==> src/rtl/shift_engine_if.sv <==
// Request/result bundle between the ALU sequencer and shift_engine.
// master drives the operation request, slave returns status and result.
interface shift_engine_if #(
    parameter int DATA_W = 16,
    parameter int AMT_W  = $clog2(DATA_W)
);
    logic              start;
    logic [3:0]        ALU_FUN;
    logic [1:0]        shift_mode;
    logic [DATA_W-1:0] A;
    logic [DATA_W-1:0] B;
    logic [AMT_W-1:0]  shamt;
    logic              busy;
    logic [DATA_W-1:0] SHIFT_out;
    logic              SHIFT_flag;
    logic              SHIFT_carry;

    modport master (
        output start, ALU_FUN, shift_mode, A, B, shamt,
        input  busy, SHIFT_out, SHIFT_flag, SHIFT_carry
    );

    modport slave (
        input  start, ALU_FUN, shift_mode, A, B, shamt,
        output busy, SHIFT_out, SHIFT_flag, SHIFT_carry
    );
endinterface

==> src/rtl/shift_engine.sv <==
// Multi-cycle shifter: one bit per cycle, logical/arithmetic (rotate with SHIFT_ROTATE_EN).
// Latency shamt+1 cycles to the SHIFT_flag pulse; result and carry held until next completion.
// No queuing: start is sampled only in IDLE, so requests while busy are dropped.
module shift_engine #(
    parameter int DATA_W = 16,
    parameter int AMT_W  = $clog2(DATA_W)
) (
    input  logic           clk,
    input  logic           RST,
    shift_engine_if.slave  bus
);
    typedef enum logic [1:0] {IDLE, SHIFT, DONE} state_t;

    state_t            state, state_nxt;
    logic [DATA_W-1:0] work, work_nxt;
    logic [AMT_W-1:0]  count, count_nxt;
    logic              left, left_nxt;
    logic [1:0]        mode, mode_nxt;
    logic              carry, carry_nxt;
    logic [DATA_W-1:0] out_q, out_nxt;
    logic              cout_q, cout_nxt;
    logic              flag_q, flag_nxt;
    logic              busy_q;

    logic              rot;
    logic              arith;
    logic [DATA_W-1:0] stepped;
    logic              step_carry;

`ifdef SHIFT_ROTATE_EN
    assign rot = (mode == 2'b10);
`else
    assign rot = 1'b0;
`endif
    assign arith = (mode == 2'b01);

    // Single-bit step; arithmetic right re-fills from the MSB, which the step itself preserves.
    always_comb begin
        stepped    = work;
        step_carry = 1'b0;
        if (left) begin
            stepped    = {work[DATA_W-2:0], rot ? work[DATA_W-1] : 1'b0};
            step_carry = work[DATA_W-1];
        end else begin
            stepped    = {rot ? work[0] : (arith & work[DATA_W-1]), work[DATA_W-1:1]};
            step_carry = work[0];
        end
    end

    always_comb begin
        state_nxt = state;
        work_nxt  = work;
        count_nxt = count;
        left_nxt  = left;
        mode_nxt  = mode;
        carry_nxt = carry;
        out_nxt   = out_q;
        cout_nxt  = cout_q;
        flag_nxt  = 1'b0;
        case (state)
            IDLE: begin
                if (bus.start && (bus.ALU_FUN[3:2] == 2'b11)) begin
                    work_nxt  = bus.ALU_FUN[1] ? bus.B : bus.A;
                    left_nxt  = bus.ALU_FUN[0];
                    mode_nxt  = bus.shift_mode;
                    count_nxt = bus.shamt;
                    carry_nxt = 1'b0;
                    state_nxt = (bus.shamt == '0) ? DONE : SHIFT;
                end
            end
            SHIFT: begin
                work_nxt  = stepped;
                carry_nxt = step_carry;
                count_nxt = count - AMT_W'(1);
                if (count == AMT_W'(1)) state_nxt = DONE;
            end
            DONE: begin
                out_nxt   = work;
                cout_nxt  = carry;
                flag_nxt  = 1'b1;
                state_nxt = IDLE;
            end
            default: state_nxt = IDLE;
        endcase
    end

    always_ff @(posedge clk) begin
        if (RST) begin
            state  <= IDLE;
            work   <= '0;
            count  <= '0;
            left   <= 1'b0;
            mode   <= 2'b00;
            carry  <= 1'b0;
            out_q  <= '0;
            cout_q <= 1'b0;
            flag_q <= 1'b0;
            busy_q <= 1'b0;
        end else begin
            state  <= state_nxt;
            work   <= work_nxt;
            count  <= count_nxt;
            left   <= left_nxt;
            mode   <= mode_nxt;
            carry  <= carry_nxt;
            out_q  <= out_nxt;
            cout_q <= cout_nxt;
            flag_q <= flag_nxt;
            busy_q <= (state_nxt != IDLE);
        end
    end

    assign bus.busy        = busy_q;
    assign bus.SHIFT_out   = out_q;
    assign bus.SHIFT_flag  = flag_q;
    assign bus.SHIFT_carry = cout_q;
endmodule

==> src/flat_wrapper.sv <==
// flat-port wrapper written by rule: the top's interface ports become plain ports
module shift_engine_flat 
#(
    parameter int DATA_W = 16,
    parameter int AMT_W  = $clog2(DATA_W)
)
  (clk, RST, bus_start, bus_ALU_FUN, bus_shift_mode, bus_A, bus_B, bus_shamt, bus_busy, bus_SHIFT_out, bus_SHIFT_flag, bus_SHIFT_carry);
  shift_engine_if #(.DATA_W(DATA_W), .AMT_W(AMT_W)) bus_i ();
  input  logic clk;
  input  logic RST;
  input wire logic [$bits(bus_i.start)-1:0] bus_start;
  input wire logic [$bits(bus_i.ALU_FUN)-1:0] bus_ALU_FUN;
  input wire logic [$bits(bus_i.shift_mode)-1:0] bus_shift_mode;
  input wire logic [$bits(bus_i.A)-1:0] bus_A;
  input wire logic [$bits(bus_i.B)-1:0] bus_B;
  input wire logic [$bits(bus_i.shamt)-1:0] bus_shamt;
  output wire logic [$bits(bus_i.busy)-1:0] bus_busy;
  output wire logic [$bits(bus_i.SHIFT_out)-1:0] bus_SHIFT_out;
  output wire logic [$bits(bus_i.SHIFT_flag)-1:0] bus_SHIFT_flag;
  output wire logic [$bits(bus_i.SHIFT_carry)-1:0] bus_SHIFT_carry;
  assign bus_i.start = bus_start;
  assign bus_i.ALU_FUN = bus_ALU_FUN;
  assign bus_i.shift_mode = bus_shift_mode;
  assign bus_i.A = bus_A;
  assign bus_i.B = bus_B;
  assign bus_i.shamt = bus_shamt;
  assign bus_busy = bus_i.busy;
  assign bus_SHIFT_out = bus_i.SHIFT_out;
  assign bus_SHIFT_flag = bus_i.SHIFT_flag;
  assign bus_SHIFT_carry = bus_i.SHIFT_carry;
  shift_engine #(.DATA_W(DATA_W), .AMT_W(AMT_W)) u_core (.clk(clk), .RST(RST), .bus(bus_i));
endmodule
==> config.mk <==
export PLATFORM = asap7
export DESIGN_NAME = shift_engine_flat
export DESIGN_NICKNAME = d
export VERILOG_FILES = /design/src/rtl/shift_engine_if.sv /design/src/rtl/shift_engine.sv /design/src/flat_wrapper.sv
export SDC_FILE = /design/constraint.sdc
export NUM_CORES = 1
export LEC_CHECK = 0
export BUFFER_PORTS_ARGS = -buffer_cell BUFx2_ASAP7_75t_R
export CORE_ASPECT_RATIO = 1.2
export CORE_MARGIN = 1.2
export CORE_UTILIZATION = 55
export CORNER = TC
export CTS_BUF_LIST = BUFx2_ASAP7_75t_R
export CTS_CLUSTER_SIZE = 24
export DETAILED_ROUTE_END_ITERATION = 6
export PLACE_DENSITY = 0.82
export SYNTH_ARGS = -nofsm -noshare
export SYNTH_HDL_FRONTEND = slang
export SYNTH_SLANG_ARGS = --single-unit
==> constraint.sdc <==
# times in ps, capacitances in fF
create_clock -name clk -period 290 [get_ports clk]
set_clock_uncertainty 15 [all_clocks]
set_input_delay 43.5 -clock clk [delete_from_list [all_inputs] [get_ports clk]]
set_output_delay 43.5 -clock clk [all_outputs]
set_load 2 [all_outputs]
==> asap7_excerpts/config.mk <==
# From asap7/config.mk (excerpt)
# A value set with ?= is a default, which the design's own settings replace.
export DONT_USE_CELLS          = *x1p*_ASAP7* *xp*_ASAP7*
export DONT_USE_CELLS          += SDF* ICG*
export MIN_ROUTING_LAYER       ?= M2
export MIN_CLK_ROUTING_LAYER   ?= M4
export MAX_ROUTING_LAYER       ?= M7
==> asap7_excerpts/tech.lef <==
# From asap7/lef/asap7_tech_1x_201209.lef (excerpt)
LAYER M2
  TYPE ROUTING ;
  DIRECTION HORIZONTAL ;
  WIDTH 0.018 ;
  PITCH 0.045 0.036 ;
END M2
LAYER M3
  TYPE ROUTING ;
  DIRECTION VERTICAL ;
  PITCH 0.036 ;
  WIDTH 0.018 ;
END M3
LAYER M4
  TYPE ROUTING ;
  DIRECTION HORIZONTAL ;
  PITCH 0.048 ;
  WIDTH 0.024 ;
END M4
LAYER M5
  TYPE ROUTING ;
  DIRECTION VERTICAL ;
  PITCH 0.048 ;
  WIDTH 0.024 ;
END M5
LAYER M6
  TYPE ROUTING ;
  DIRECTION HORIZONTAL ;
  PITCH 0.064 ;
  WIDTH 0.032 ;
END M6
LAYER M7
  TYPE ROUTING ;
  DIRECTION VERTICAL ;
  PITCH 0.064 ;
  WIDTH 0.032 ;
  TYPE ROUTING ;
  DIRECTION VERTICAL ;
END M7
# From asap7/lef/asap7sc7p5t_28_R_1x_220121a.lef (excerpt)
SITE asap7sc7p5t
  CLASS CORE ;
  SIZE 0.054 BY 0.270 ;
END asap7sc7p5t
==> asap7_excerpts/setRC.tcl <==
# From asap7/setRC.tcl (excerpt)
# Resistance in kohm and capacitance in fF, per um of wire. Final timing uses extracted values instead.
set_layer_rc -layer M2 -resistance 4.62311E-02 -capacitance 1.84542E-01
set_layer_rc -layer M3 -resistance 3.63251E-02 -capacitance 1.53955E-01
set_layer_rc -layer M4 -resistance 2.03083E-02 -capacitance 1.89434E-01
set_layer_rc -layer M5 -resistance 1.93005E-02 -capacitance 1.71593E-01
set_layer_rc -layer M6 -resistance 1.18619E-02 -capacitance 1.76146E-01
set_layer_rc -layer M7 -resistance 1.25311E-02 -capacitance 1.47030E-01
set_wire_rc -signal -resistance 3.23151E-02 -capacitance 1.73323E-01
set_wire_rc -clock -resistance 5.13971E-02 -capacitance 1.44549E-01
==> asap7_excerpts/cells.lib <==
/* Parts of the Liberty data used for synthesis and timing (excerpt, values as in the source).
   Cells: for some kinds of gate, the type with the most instances after synthesis of the first run.
   Some cells of the worst setup path after layout of the first run are included. Delay tables are
   given for some arcs of that path. Further tables are examples, with their first few index points
   only. All files have the units and conditions of the first. Everything else is left out. */
/* asap7/lib/NLDM/asap7sc7p5t_AO_RVT_TT_nldm_211120.lib.gz */
library (asap7sc7p5t_AO_RVT_TT_nldm_211120) {
  delay_model : table_lookup;
  capacitive_load_unit (1,ff);
  leakage_power_unit : "1pW";
  time_unit : "1ps";
  voltage_unit : "1V";
  input_threshold_pct_fall : 50;
  input_threshold_pct_rise : 50;
  nom_temperature : 25;
  nom_voltage : 0.7;
  output_threshold_pct_fall : 50;
  output_threshold_pct_rise : 50;
  slew_lower_threshold_pct_fall : 10;
  slew_lower_threshold_pct_rise : 10;
  slew_upper_threshold_pct_fall : 90;
  slew_upper_threshold_pct_rise : 90;
  operating_conditions (PVT_0P7V_25C) {
    process : 1;
    temperature : 25;
    voltage : 0.7;
  }
  lu_table_template (delay_template_7x7_x1) {
    variable_1 : input_net_transition;
    variable_2 : total_output_net_capacitance;
  }
  cell (AOI21x1_ASAP7_75t_R) {
    area : 0.11664;
    pin (Y) {
      direction : output;
      function : "(!A1 * !B) + (!A2 * !B)";
      timing () {
        related_pin : "A1";
        timing_sense : negative_unate;
        timing_type : combinational;
        cell_rise (delay_template_7x7_x1) {
          index_1 ("5, 10, 20, 40, 80, 160, 320");
          index_2 ("0.36, 0.72, 1.44, 2.88, 5.76, 11.52, 23.04");
          values ( \
            "8.22399, 9.76198, 12.7172, 18.4167, 29.631, 51.928, 96.4664", \
            "9.4793, 11.0027, 13.9756, 19.7324, 31.0021, 53.3398, 97.9314", \
            "11.3523, 13.1862, 16.4899, 22.2574, 33.635, 56.0495, 100.545", \
            "14.0244, 16.2676, 20.1967, 27.066, 38.7575, 61.2457, 105.968", \
            "17.652, 20.5983, 25.655, 34.1031, 48.176, 71.9546, 116.575", \
            "22.6712, 26.352, 33.1994, 44.1674, 61.6613, 90.2957, 138.16", \
            "30.0148, 35.0415, 43.6457, 58.3242, 81.2766, 117.094, 175.025" \
          );
        }
      }
    }
    pin (A1) {
      direction : input;
      capacitance : 1.11252;
    }
    pin (A2) {
      direction : input;
      capacitance : 0.963289;
    }
    pin (B) {
      direction : input;
      capacitance : 1.13437;
    }
  }
}
/* asap7/lib/NLDM/asap7sc7p5t_INVBUF_RVT_TT_nldm_220122.lib.gz */
library (asap7sc7p5t_INVBUF_RVT_TT_nldm_211120) {
  lu_table_template (delay_template_7x7_x1) {
    variable_1 : input_net_transition;
    variable_2 : total_output_net_capacitance;
  }
  cell (INVx1_ASAP7_75t_R) {
    area : 0.04374;
    leakage_power () {
      value : 51.1588;
    }
    pin (Y) {
      direction : output;
      function : "!A";
    }
    pin (A) {
      direction : input;
      capacitance : 0.619928;
    }
  }
  cell (INVx5_ASAP7_75t_R) {
    area : 0.10206;
    pin (Y) {
      direction : output;
      function : "!A";
      timing () {
        related_pin : "A";
        timing_sense : negative_unate;
        timing_type : combinational;
        cell_fall (delay_template_7x7_x1) {
          index_1 ("5, 10, 20, 40, 80, 160, 320");
          index_2 ("2.88, 5.76, 11.52, 23.04, 46.08, 92.16, 184.32");
          values ( \
            "5.39867, 7.35245, 11.1407, 18.7391, 33.7975, 63.9166, 124.243", \
            "6.9175, 9.04748, 12.8291, 20.3205, 35.5168, 65.5972, 125.824", \
            "8.99907, 11.9048, 16.3926, 24.0205, 38.9911, 69.0751, 129.361", \
            "11.7272, 15.7942, 21.9666, 31.1393, 46.2684, 76.5042, 136.898", \
            "15.1485, 20.7386, 29.2722, 41.9583, 60.3366, 90.7784, 150.925", \
            "19.4751, 27.2404, 38.8749, 56.4584, 81.9166, 119.241, 180.032", \
            "24.3913, 35.0684, 51.1688, 75.0893, 110.139, 161.462, 236.435" \
          );
        }
      }
    }
    pin (A) {
      direction : input;
      capacitance : 2.90749;
    }
  }
}
/* asap7/lib/NLDM/asap7sc7p5t_OA_RVT_TT_nldm_211120.lib.gz */
library (asap7sc7p5t_OA_RVT_TT_nldm_211120) {
  cell (OA211x2_ASAP7_75t_R) {
    area : 0.11664;
    leakage_power () {
      value : 158.446;
    }
    pin (Y) {
      direction : output;
      function : "(A1 * B * C) + (A2 * B * C)";
    }
    pin (A1) {
      direction : input;
      capacitance : 0.488092;
    }
    pin (A2) {
      direction : input;
      capacitance : 0.516908;
    }
    pin (B) {
      direction : input;
      capacitance : 0.393812;
    }
    pin (C) {
      direction : input;
      capacitance : 0.404454;
    }
  }
}
/* asap7/lib/NLDM/asap7sc7p5t_SEQ_RVT_TT_nldm_220123.lib */
library (asap7sc7p5t_SEQ_RVT_TT_nldm_220123) {
  power_lut_template (passive_power_template_7x1) {
    variable_1 : input_transition_time;
  }
  cell (DFFHQNx1_ASAP7_75t_R) {
    area : 0.2916;
    leakage_power () {
      value : 229.737;
    }
    pin (QN) {
      direction : output;
      function : "IQN";
    }
    pin (CLK) {
      direction : input;
      capacitance : 0.474736;
      internal_power () {
        when : "(!D * !QN)";
        fall_power (passive_power_template_7x1) {
          index_1 ("5, 10, 20");
          values ( \
            "0.573837, 0.570405, 0.564506" \
          );
        }
      }
    }
    pin (D) {
      direction : input;
      capacitance : 0.558822;
    }
    ff (IQN,IQNN) {
      clocked_on : "CLK";
      next_state : "!D";
    }
  }
}
/* asap7/lib/NLDM/asap7sc7p5t_SIMPLE_RVT_TT_nldm_211120.lib.gz */
library (asap7sc7p5t_SIMPLE_RVT_TT_nldm_211120) {
  lu_table_template (delay_template_7x7_x1) {
    variable_1 : input_net_transition;
    variable_2 : total_output_net_capacitance;
  }
  power_lut_template (power_template_7x7_x1) {
    variable_1 : input_transition_time;
    variable_2 : total_output_net_capacitance;
  }
  cell (AND2x2_ASAP7_75t_R) {
    area : 0.08748;
    leakage_power () {
      value : 149.786;
    }
    pin (Y) {
      direction : output;
      function : "(A * B)";
      internal_power () {
        related_pin : "B";
        rise_power (power_template_7x7_x1) {
          index_1 ("5, 10, 20");
          index_2 ("1.44, 2.88, 5.76");
          values ( \
            "0.175097, 0.183024, 0.191141", \
            "0.171715, 0.179555, 0.187858", \
            "0.165623, 0.170173, 0.177414" \
          );
        }
      }
    }
    pin (A) {
      direction : input;
      capacitance : 0.483326;
    }
    pin (B) {
      direction : input;
      capacitance : 0.526322;
    }
  }
  cell (AND5x1_ASAP7_75t_R) {
    area : 0.11664;
    pin (Y) {
      direction : output;
      function : "(A * B * C * D * E)";
      timing () {
        related_pin : "E";
        timing_sense : positive_unate;
        timing_type : combinational;
        cell_fall (delay_template_7x7_x1) {
          index_1 ("5, 10, 20, 40, 80, 160, 320");
          index_2 ("5.76, 11.52, 23.04, 46.08, 92.16, 184.32, 368.64");
          values ( \
            "39.6368, 58.5411, 96.0378, 170.785, 320.1, 618.52, 1215.3", \
            "41.3717, 60.2932, 97.7713, 172.522, 321.797, 620.262, 1217.04", \
            "45.1237, 64.0465, 101.53, 176.279, 325.598, 624.021, 1220.8", \
            "52.0948, 71.025, 108.492, 183.223, 332.564, 630.988, 1227.75", \
            "63.3427, 82.2868, 119.781, 194.52, 343.865, 642.258, 1239.06", \
            "79.0176, 98.0081, 135.613, 210.321, 359.614, 658.077, 1254.83", \
            "100.798, 119.846, 157.386, 232.181, 381.497, 679.969, 1276.72" \
          );
        }
      }
    }
    pin (A) {
      direction : input;
      capacitance : 0.515454;
    }
    pin (B) {
      direction : input;
      capacitance : 0.467662;
    }
    pin (C) {
      direction : input;
      capacitance : 0.466734;
    }
    pin (D) {
      direction : input;
      capacitance : 0.468173;
    }
    pin (E) {
      direction : input;
      capacitance : 0.505024;
    }
  }
}
# Use of the excerpt's cells after synthesis of the first run

Cells by type:

| cell                          | number | area (µm²) |
|---|---|---|
| DFFHQNx1                      | 45     | 13.122 |
| INVx1                         | 44     | 1.925 |
| AND2x2                        | 33     | 2.887 |
| OA211x2                       | 23     | 2.683 |
| AOI21x1                       | 4      | 0.467 |
| AND5x1                        | 1      | 0.117 |
| INVx5                         | 1      | 0.102 |
| types not in the excerpt (25) | 134    | 14.055 |
| all cells                     | 285    | 35.356 |

# Cell delays on the worst setup path of the routed design of the first run

Loads are pin plus wire capacitance. Wire resistance can move a delay away from a plain table lookup.

Kind: reg-to-reg
Launch clock arrival: 54.3 ps

Arcs:

| cell     | arc     | edges      | wire delay to the input (ps) | slew at the input (ps) | load (fF) | cell delay (ps) |
|---|---|---|---|---|---|---|
| DFFHQNx1 | CLK->QN | rise->rise | 0.0                          | 38.4                   | 8.01      | 91.7 |
| INVx5    | A->Y    | rise->fall | 0.9                          | 82.9                   | 23.45     | 39.8 |
| AND5x1   | E->Y    | fall->fall | 4.3                          | 55.6                   | 3.03      | 47.4 |
| OR3x1    | C->Y    | fall->fall | 0.1                          | 25.7                   | 1.18      | 34.5 |
| AOI21x1  | A1->Y   | fall->rise | 0.1                          | 15.5                   | 0.67      | 11.9 |
| BUFx2    | A->Y    | rise->rise | 0.1                          | 17.7                   | 0.77      | 19.9 |

Arrival time: 305.0 ps
Required time: 322.9 ps
Setup slack: 17.9 ps

==> flow_summary.ini, run 1 <==
[route]
viasPerCell = 6.685
finalWirelength_um = 684
first_pass_iters = 4
remaining_drc_errors = 0
drt_iter0_drc = 128
wl_m2_um = 249
vias = 2741
ant_nets = 0
top_layer_used = M5
wl_m4_um = 83
wl_m3_um = 309
wire_per_inst_um = 1.668

[clocking]
cts.clk_slew.worst_paths_ps = 38
clkLatencyLatePin_ps = 56
clock-sinks = 45
post-cts-setup-buffers = 0
h-tree-depth = 2
cts_buffers = 5
cts_tree = done
cts-hold-fix-buffers = 6
cts_resized = 0
root_buffer = BUFx2
clock_path_buffers = 2

[setup_path]
worstSetupStartpointType = flop
reg2reg_slack_ps = 18
worstPathRequired_ps = 323
critPathSlowestCell = DFFHQNx1
end_kind = flop
timing_worst_setup_path_type = reg -> reg
max_stage_delay_ps = 92
path_cells = INVx5, AND5x1, OR3x1, AOI21x1, BUFx2
arrival_ps = 305
path_max_fanout = 36

[die]
ios = 64
start_util = 0.5838
core_sq_um = 60.57
die_h_um = 11.18
die_x_um = 9.719
rows = 31
die_area_sq_um = 108.7

[job]
max-cap-violations = 0

[grt]
grt_pass1_wl_um = 1117
grt_max_degree = 38
grt_pass1_vias = 2615
overflow = 0
grt.total_usage = 0.07623

[sta]
tns_ps = 0
relSlewSlack = 0.6851
worst_pin_slew_ps = 100.8
grt_setup_unrepaired = no
fin_crit_sh = 0.9383
max_clock_freq_mhz = 3675
period_minus_slack_ps = 272.1
setup_viol = 0
slew_violations = 0
final_hold_viol_count = 0

[place]
routabilityCongestion = 0.5175
hpwlAfterDp_um = 527.4
io_buffers = 63

[finish]
fill_cells = 364
drive_gt1_frac = 0.4511
diodes = 0
finish.utilization = 0.6842
area_delta_synth_final_pct = 17.20
final_nets = 392

[logic_synthesis]
post_synth_num_cell_types = 32
netlist_area_sq_um = 35.36
ys.flop_type = DFFHQNx1
ys_warn_count = 1
async_flop_share = 0
syn-num-nets = 330
synth_seq_cells = 45
syn_avg_cell_area_sq_um = 0.1241
synth_cells = 285
ys_seq_area_frac = 0.3711

[pwr]
ir_drop_mv = 2.331
p_per_area_mw_per_mm2 = 8587
p_leak_nw = 38.24

[outcome]
status = finished, final reports clean

[min_path]
hp-class = in -> reg
==> report_power, final <==
part	switching, mW	internal, mW
Sequential	0.00615	0.194
Clock	0.0572	0.0228
Combinational	0.0344	0.0414
==> final timing paths <==
kind | start | to | depth (start not counted)
setup / recovery | u_core.state[0] | u_core.count[3] | 5
hold / removal | RST | u_core.count[2] | 3
setup reg to reg | u_core.state[0] | u_core.count[3] | 5
hold reg to reg | u_core.work[0] | u_core.work[0] | 1
==> state kept, by name, indices dropped and copies added (netlist names) <==
register and flops:
u_core.carry 1, u_core.left 1, u_core.mode 2, u_core.state 2, u_core.bus.SHIFT_flag 1, u_core.bus.SHIFT_carry 1
u_core.count 4, u_core.bus.SHIFT_out 16, u_core.bus.busy 1, u_core.work 16
==> per-stage QoR <==
step	setup slack [ps]	power [mW]	area (sq um)	cells	hold slack [ps]
after floorplan	60.44	0.2683	35.36	285	35.10
after global routing	8.659	0.3655	41.44	410	0.4438
after CTS	20.00	0.3568	41.44	410	1.934
after global placement	38.11	0.2818	40.44	396	50.60
after detailed placement	32.32	0.2826	40.44	396	50.84
final	17.89	0.3558	41.44	410	3.416
==> layer usage <==
| layer | track usage | vias up |
|---|---|---|
| M1 | - | 1122 |
| M2 | 0.1608 | 1408 |
| M3 | 0.1462 | 179 |
| M4 | 0.02729 | 32 |
| M5 | 0.03880 | 0 |
| M6 | 0 | 0 |
| M7 | 0 | - |
==> cells in the final DEF, fill, tap and decap left out, drive strengths merged <==
cell type | synthesis | routed
BUF | 20 | 81
INV | 47 | 49
DFFHQN | 45 | 45
AND2 | 36 | 36
OA211 | 23 | 23
AO21 | 21 | 21
NAND2 | 18 | 18
AO32 | 17 | 17
OR3 | 17 | 17
AO221 | 15 | 15
AOI21 | 4 | 4
OA21 | 4 | 4
OR2 | 3 | 3
AND3 | 3 | 3
NOR2 | 3 | 3
OR4 | 2 | 2
AND5 | 2 | 2
OAI21 | 1 | 1
AOI221 | 1 | 1
AND4 | 1 | 1
AOI22 | 1 | 1
OA22 | 1 | 1
==> logic make-up after synthesis <==
group,synth area share
and+or+nand+nor,0.2264
AOI/OAI and AO/OA,0.2882
buffers and inverters,0.1142
DFF,0.3711
==> critical path: cells and delay by family (launching register included) <==
family                 cells  cell delay (ps)
and+or+nand+nor            2               82
buffers and inverters      2               60
AOI/OAI and AO/OA          1               12
DFF                        1               92
==> Yosys cell counts, types with 2 or more instances <==
cell	number	area share
OR3x1	17	0.042
NOR2x1	2	0.0049
AO221x1	15	0.062
AND2x4	3	0.012
BUFx3	2	0.0049
OA211x2	23	0.076
AOI21x1	4	0.013
BUFx6f	3	0.012
OR2x2	3	0.0074
OA21x2	4	0.012
INVx1	44	0.054
NAND2x1	17	0.042
AND3x1	3	0.0074
AO32x1	17	0.056
BUFx2	14	0.029
OR4x1	2	0.0058
AO21x1	20	0.049
INVx2	2	0.0033
AND2x2	33	0.082
DFFHQNx1	45	0.37
==> final cells by class <==
type / instances / area [sq um] / share of cell area
multi-input combinational: 173 / 18.20 / 0.4391
sequential: 45 / 13.12 / 0.3167
timing repair buffer: 75 / 5.613 / 0.1355
inverter: 47 / 2.143 / 0.05172
tap: 62 / 1.808 / 0.04363
clock buffer: 6 / 0.4374 / 0.01056
clock inverter: 2 / 0.1166 / 0.002815
Note: power is estimated with default switching activity, not from simulation.
==> run 2: changes to the inputs <==
--- a/config.mk
+++ b/config.mk
@@ -14,6 +14,8 @@
 export CTS_CLUSTER_SIZE = 24
 export DETAILED_ROUTE_END_ITERATION = 6
 export PLACE_DENSITY = 0.82
+export RECOVER_POWER = 25
+export SKIP_CTS_REPAIR_TIMING = 1
 export SYNTH_ARGS = -nofsm -noshare
 export SYNTH_HDL_FRONTEND = slang
 export SYNTH_SLANG_ARGS = --single-unit
==> run 2 against run 1 <==
Against the previous run: power increased by 0.17%; sequential share of layout area decreased by 0.067 points; non-clock buffer count increased by 2; design area increased by 0.21%; setup slack improved by 7.8 ps; sequential power about the same; clock power increased by 0.5%; critical endpoint unchanged; largest cell class unchanged.
==> flow_summary.ini, run 2 (same netlist as run 1, synthesis figures left out) <==
[route]
vias = 2753
first_pass_iters = 4
ant_nets = 0
wire_per_inst_um = 1.658
drt_iter0_drc = 129
finalWirelength_um = 683
remaining_drc_errors = 0
viasPerCell = 6.682

[die]
start_util = 0.5838
ios = 64
rows = 31
die_area_sq_um = 108.7
core_sq_um = 60.57
die_x_um = 9.719
die_h_um = 11.18

[finish]
final_cell_mix = 77 x BUFx2, 45 x DFFHQNx1, 44 x INVx1
seqCellArea_sq_um = 13.12
area_delta_synth_final_pct = 17.44
drive_gt1_frac = 0.4514
diodes = 0
final_nets = 394
final_common_cell = BUFx2
fill_cells = 366
multi_input_area_sq_um = 18.14

[setup_path]
timing_worst_setup_path_type = reg -> reg
critPathTopFamily = flip-flops
reg2reg_from = u_core.state[0]
max_stage_delay_ps = 88
r2r_end = u_core.count[3]
critPathBufInv = 2
reg2regPathDepth = 5
worstPathRequired_ps = 323
worstSetupStartpointType = flop
critPathSlowestCell = DFFHQNx1
reg2reg_slack_ps = 26
arrival_ps = 297
path_cells = INVx5, AND5x1, OR3x1, AOI21x1, BUFx2
end_kind = flop
path_max_fanout = 36

[sta]
fin_crit_sh = 0.9114
slew_violations = 0
relSlewSlack = 0.6824
worst_pin_slew_ps = 101.6
max_clock_freq_mhz = 3784
tns_ps = 0
grt_setup_unrepaired = no
fin_ws_ps = 25.71
final_hold_viol_count = 0
setup_viol = 0
period_minus_slack_ps = 264.3

[grt]
grt_pass1_vias = 2583
grt_pass1_wl_um = 1103
grt_max_degree = 38
overflow = 0
grt.total_usage = 0.07526

[min_path]
hp-class = in -> reg
whs_path_depth = 4
hp-start = bus_shamt[3]
holdPathEnd = u_core.count[3]

[pwr]
swShare = 0.2753
p_seq_frac = 0.561
power.switching_mw = 0.09811
p_int_mw = 0.2583
comb_power_share = 0.214
p_per_area_mw_per_mm2 = 8583
p_leak_nw = 38.29
clock_power_share = 0.225
ir_drop_mv = 2.331

[clocking]
h-tree-depth = 2
root_buffer = BUFx2
clkLatencyLatePin_ps = 57
cts_buffers = 5
clock_path_buffers = 2
clock-sinks = 45
cts_tree = done
cts.clk_slew.worst_paths_ps = 38

[place]
routabilityCongestion = 0.5175
hpwlAfterDp_um = 527.4
post-place-ws_ps = 32.32
io_buffers = 63

[outcome]
status = finished, final reports clean

[job]
max-cap-violations = 0
-- run 2: cell types whose count changed in the layout (fill, tap and decap cells not counted) --
cell     before  now
NAND2x1      17   18
NAND2x2       1    0
BUFx2        75   77
-- run 2: how the worst max path moves through the flow --
stage / slack, ps / from / end / cells after the start
after floorplan: 60 / u_core.state[1] / u_core.count[1] / 5
after global placement: 38 / u_core.state[0] / u_core.carry / 4
after detailed placement: 32 / u_core.state[0] / u_core.carry / 4
after CTS: 29 / u_core.state[0] / u_core.carry / 4
after global routing: 16 / u_core.state[0] / u_core.count[3] / 5
final: 26 / u_core.state[0] / u_core.count[3] / 5
-- run 2: worst reg2reg max path, stage delays in order, from the launching register on --
cell and delay [ps]:
DFFHQNx1 88, INVx5 39, AND5x1 50, OR3x1 35, AOI21x1 12, BUFx2 19
-- run 2: per-stage QoR --
stage          instance area (sq um)  std cells  hold slack, ps    util  total power, mW
2_1_floorplan                  35.36        285           35.10       -           0.2683
3_3_place_gp                   40.44        396           50.60  0.6678           0.2818
3_5_place_dp                   40.44        396           50.84  0.6678           0.2826
4_1_cts                        41.00        404          -13.85  0.6769           0.3554
5_1_grt                        41.52        412           5.285  0.6856           0.3654
6_report                       41.52        412           6.977  0.6856           0.3564
-- run 2: power by group through the flow --
| stage | combinational (mW) | sequential [mW] | clock [mW] |
|---|---|---|---|
| floorplan | 0.0609 | 0.207 | 0 |
| global placement | 0.0734 | 0.208 | 0 |
| detailed placement | 0.0742 | 0.208 | 0 |
| CTS | 0.0744 | 0.200 | 0.0811 |
| global route | 0.0796 | 0.200 | 0.0854 |
| finish | 0.0762 | 0.200 | 0.0804 |
-- run 2: metal layers --
layer	up-vias	global-route usage	wire length, um
M1	1126	-	-
M6	0	0	0
M7	-	0	0
M2	1405	0.1624	250
M3	190	0.1428	311
M4	32	0.02511	81
M5	0	0.03803	40
-- run 2: layout make-up --
cell class / instances / area share
multi-input cells: 173 / 0.4368
flip-flops and latches: 45 / 0.3160
repair buffers: 77 / 0.1387
inverters: 47 / 0.05162
well taps: 62 / 0.04354
clock buffers: 6 / 0.01053
clock inverters: 2 / 0.002809
==> run 3: changes to the inputs <==
--- a/config.mk
+++ b/config.mk
@@ -10,7 +10,6 @@
 export CORE_MARGIN = 1.2
 export CORE_UTILIZATION = 55
 export CORNER = TC
-export CTS_BUF_LIST = BUFx2_ASAP7_75t_R
 export CTS_CLUSTER_SIZE = 24
 export DETAILED_ROUTE_END_ITERATION = 6
 export PLACE_DENSITY = 0.82
==> run 3 against run 2 <==
Against the previous run: die area stayed put; flip-flop and latch count unchanged; sequential share of layout area down 0.21 points; fmax fell by 0.42%; final cell count stayed put; critical path depth did not move; first-iteration DRC count rose by 19%; count of clock-buffer cells in the layout is 2 higher; sequential power about the same; critical path type unchanged.
==> flow_summary.ini, run 3 (same netlist as run 1, synthesis figures left out) <==
[die]
die_area_sq_um = 108.7
die_h_um = 11.18
start_util = 0.5838
rows = 31
ios = 64
die_x_um = 9.719
core_sq_um = 60.57

[pwr]
p_per_area_mw_per_mm2 = 9161
power.switching_mw = 0.09762
p_int_mw = 0.2853
clock_power_share = 0.279
power.total_mw = 0.3829
swShare = 0.2549
p_seq_frac = 0.522
ir_drop_mv = 2.349
comb_power_share = 0.199
p_leak_nw = 38.80

[place]
io_buffers = 63
routabilityCongestion = 0.5175
placed_cell_area_sq_um = 40.44
hpwlAfterDp_um = 527.4

[min_path]
whs_path_depth = 3
hp-class = in -> reg
hp-start = RST
holdPathEnd = u_core.state[1]

[setup_path]
r2r_end = u_core.count[3]
end_kind = flop
critPathSlowestCell = DFFHQNx1
path_max_fanout = 36
reg2reg_from = u_core.state[0]
reg2regPathDepth = 5
critPathBufInv = 2
worstSetupStartpointType = flop
path_cells = INVx5, AND5x1, OR3x1, AOI21x1, BUFx2
worstPathRequired_ps = 323
max_stage_delay_ps = 88
arrival_ps = 298
reg2reg_slack_ps = 25
timing_worst_setup_path_type = reg -> reg
critPathTopFamily = flip-flops

[sta]
slew_violations = 0
worst_pin_slew_ps = 101.6
max_clock_freq_mhz = 3768
setup_viol = 0
grt_setup_unrepaired = no
fin_crit_sh = 0.9152
final_hold_viol_count = 0
tns_ps = 0
period_minus_slack_ps = 265.4
relSlewSlack = 0.6826

[finish]
area_delta_synth_final_pct = 18.23
final_cell_mix = 77 x BUFx2, 45 x INVx1, 45 x DFFHQNx1
drive_gt1_frac = 0.4486
final_nets = 394
diodes = 0
fin_area_sq_um = 41.80
final_common_cell = BUFx2

[clocking]
cts.clk_slew.worst_paths_ps = 38
clock-sinks = 45
root_buffer = BUFx2
cts_tree = done
clkLatencyLatePin_ps = 56
cts_buffers = 5
h-tree-depth = 2
clock_path_buffers = 2

[job]
max-cap-violations = 0

[route]
drt_iter0_drc = 153
viasPerCell = 6.597
vias = 2718
first_pass_iters = 4
finalWirelength_um = 678
wire_per_inst_um = 1.646
ant_nets = 0
remaining_drc_errors = 0

[outcome]
status = finished, final reports clean

[grt]
grt_pass1_wl_um = 1106
grt.total_usage = 0.07571
grt_max_degree = 38
grt_pass1_vias = 2580
overflow = 0
## run 3: changes by cell type in the layout (fill, tap and decap cells not counted), sizes merged
cell / before / now
INV: 49 / 47
BUF: 83 / 85
## run 3: power by group through the flow
stage	clock network [mW]	logic [mW]	registers (mW)
floorplan	0	0.0609	0.207
global placement	0	0.0734	0.208
detailed placement	0	0.0742	0.208
CTS	0.108	0.0744	0.200
global route	0.113	0.0797	0.200
finish	0.107	0.0762	0.200
## run 3: per-layer routing
layer,vias to the layer above,share of wire,routed length [um],GRT usage
M1,1126,-,-,-
M2,1399,0.38,260,0.1641
M3,162,0.45,304,0.1425
M4,31,0.11,74,0.02729
M5,0,0.058,39,0.03686
M6,0,0,0,0
M7,-,0,0,0
## run 3: tightest hold or removal path, delay by kind of cell
family / cells / cell delay (ps)
buf+inv: 2 / 37
simple gates: 1 / 14
## run 3: area by class of cell
cell class	instances	area (sq um)
fill	367	18.76
multi-input combinational	173	18.14
sequential	45	13.12
timing repair buffer	77	5.759
inverter	47	2.129
tap	62	1.808
clock buffer	8	0.8456
## run 3: worst max-delay path by stage
stage / to / slack, ps / cells past startpoint / startpoint
global placement: u_core.carry / 38 / 4 / u_core.state[0]
floorplan: u_core.count[1] / 60 / 5 / u_core.state[1]
detailed placement: u_core.carry / 32 / 4 / u_core.state[0]
CTS: u_core.carry / 29 / 4 / u_core.state[0]
finish: u_core.count[3] / 25 / 5 / u_core.state[0]
global route: u_core.count[3] / 17 / 5 / u_core.state[0]
## run 3: stage by stage
step	util	setup slack, ps	cells	hold slack [ps]
2_1_floorplan	-	60.44	285	35.10
3_3_place_gp	0.6678	38.11	396	50.60
3_5_place_dp	0.6678	32.32	396	50.84
4_1_cts	0.6818	28.60	404	-13.62
5_1_grt	0.6902	16.79	412	2.202
6_report	0.6902	24.59	412	5.168
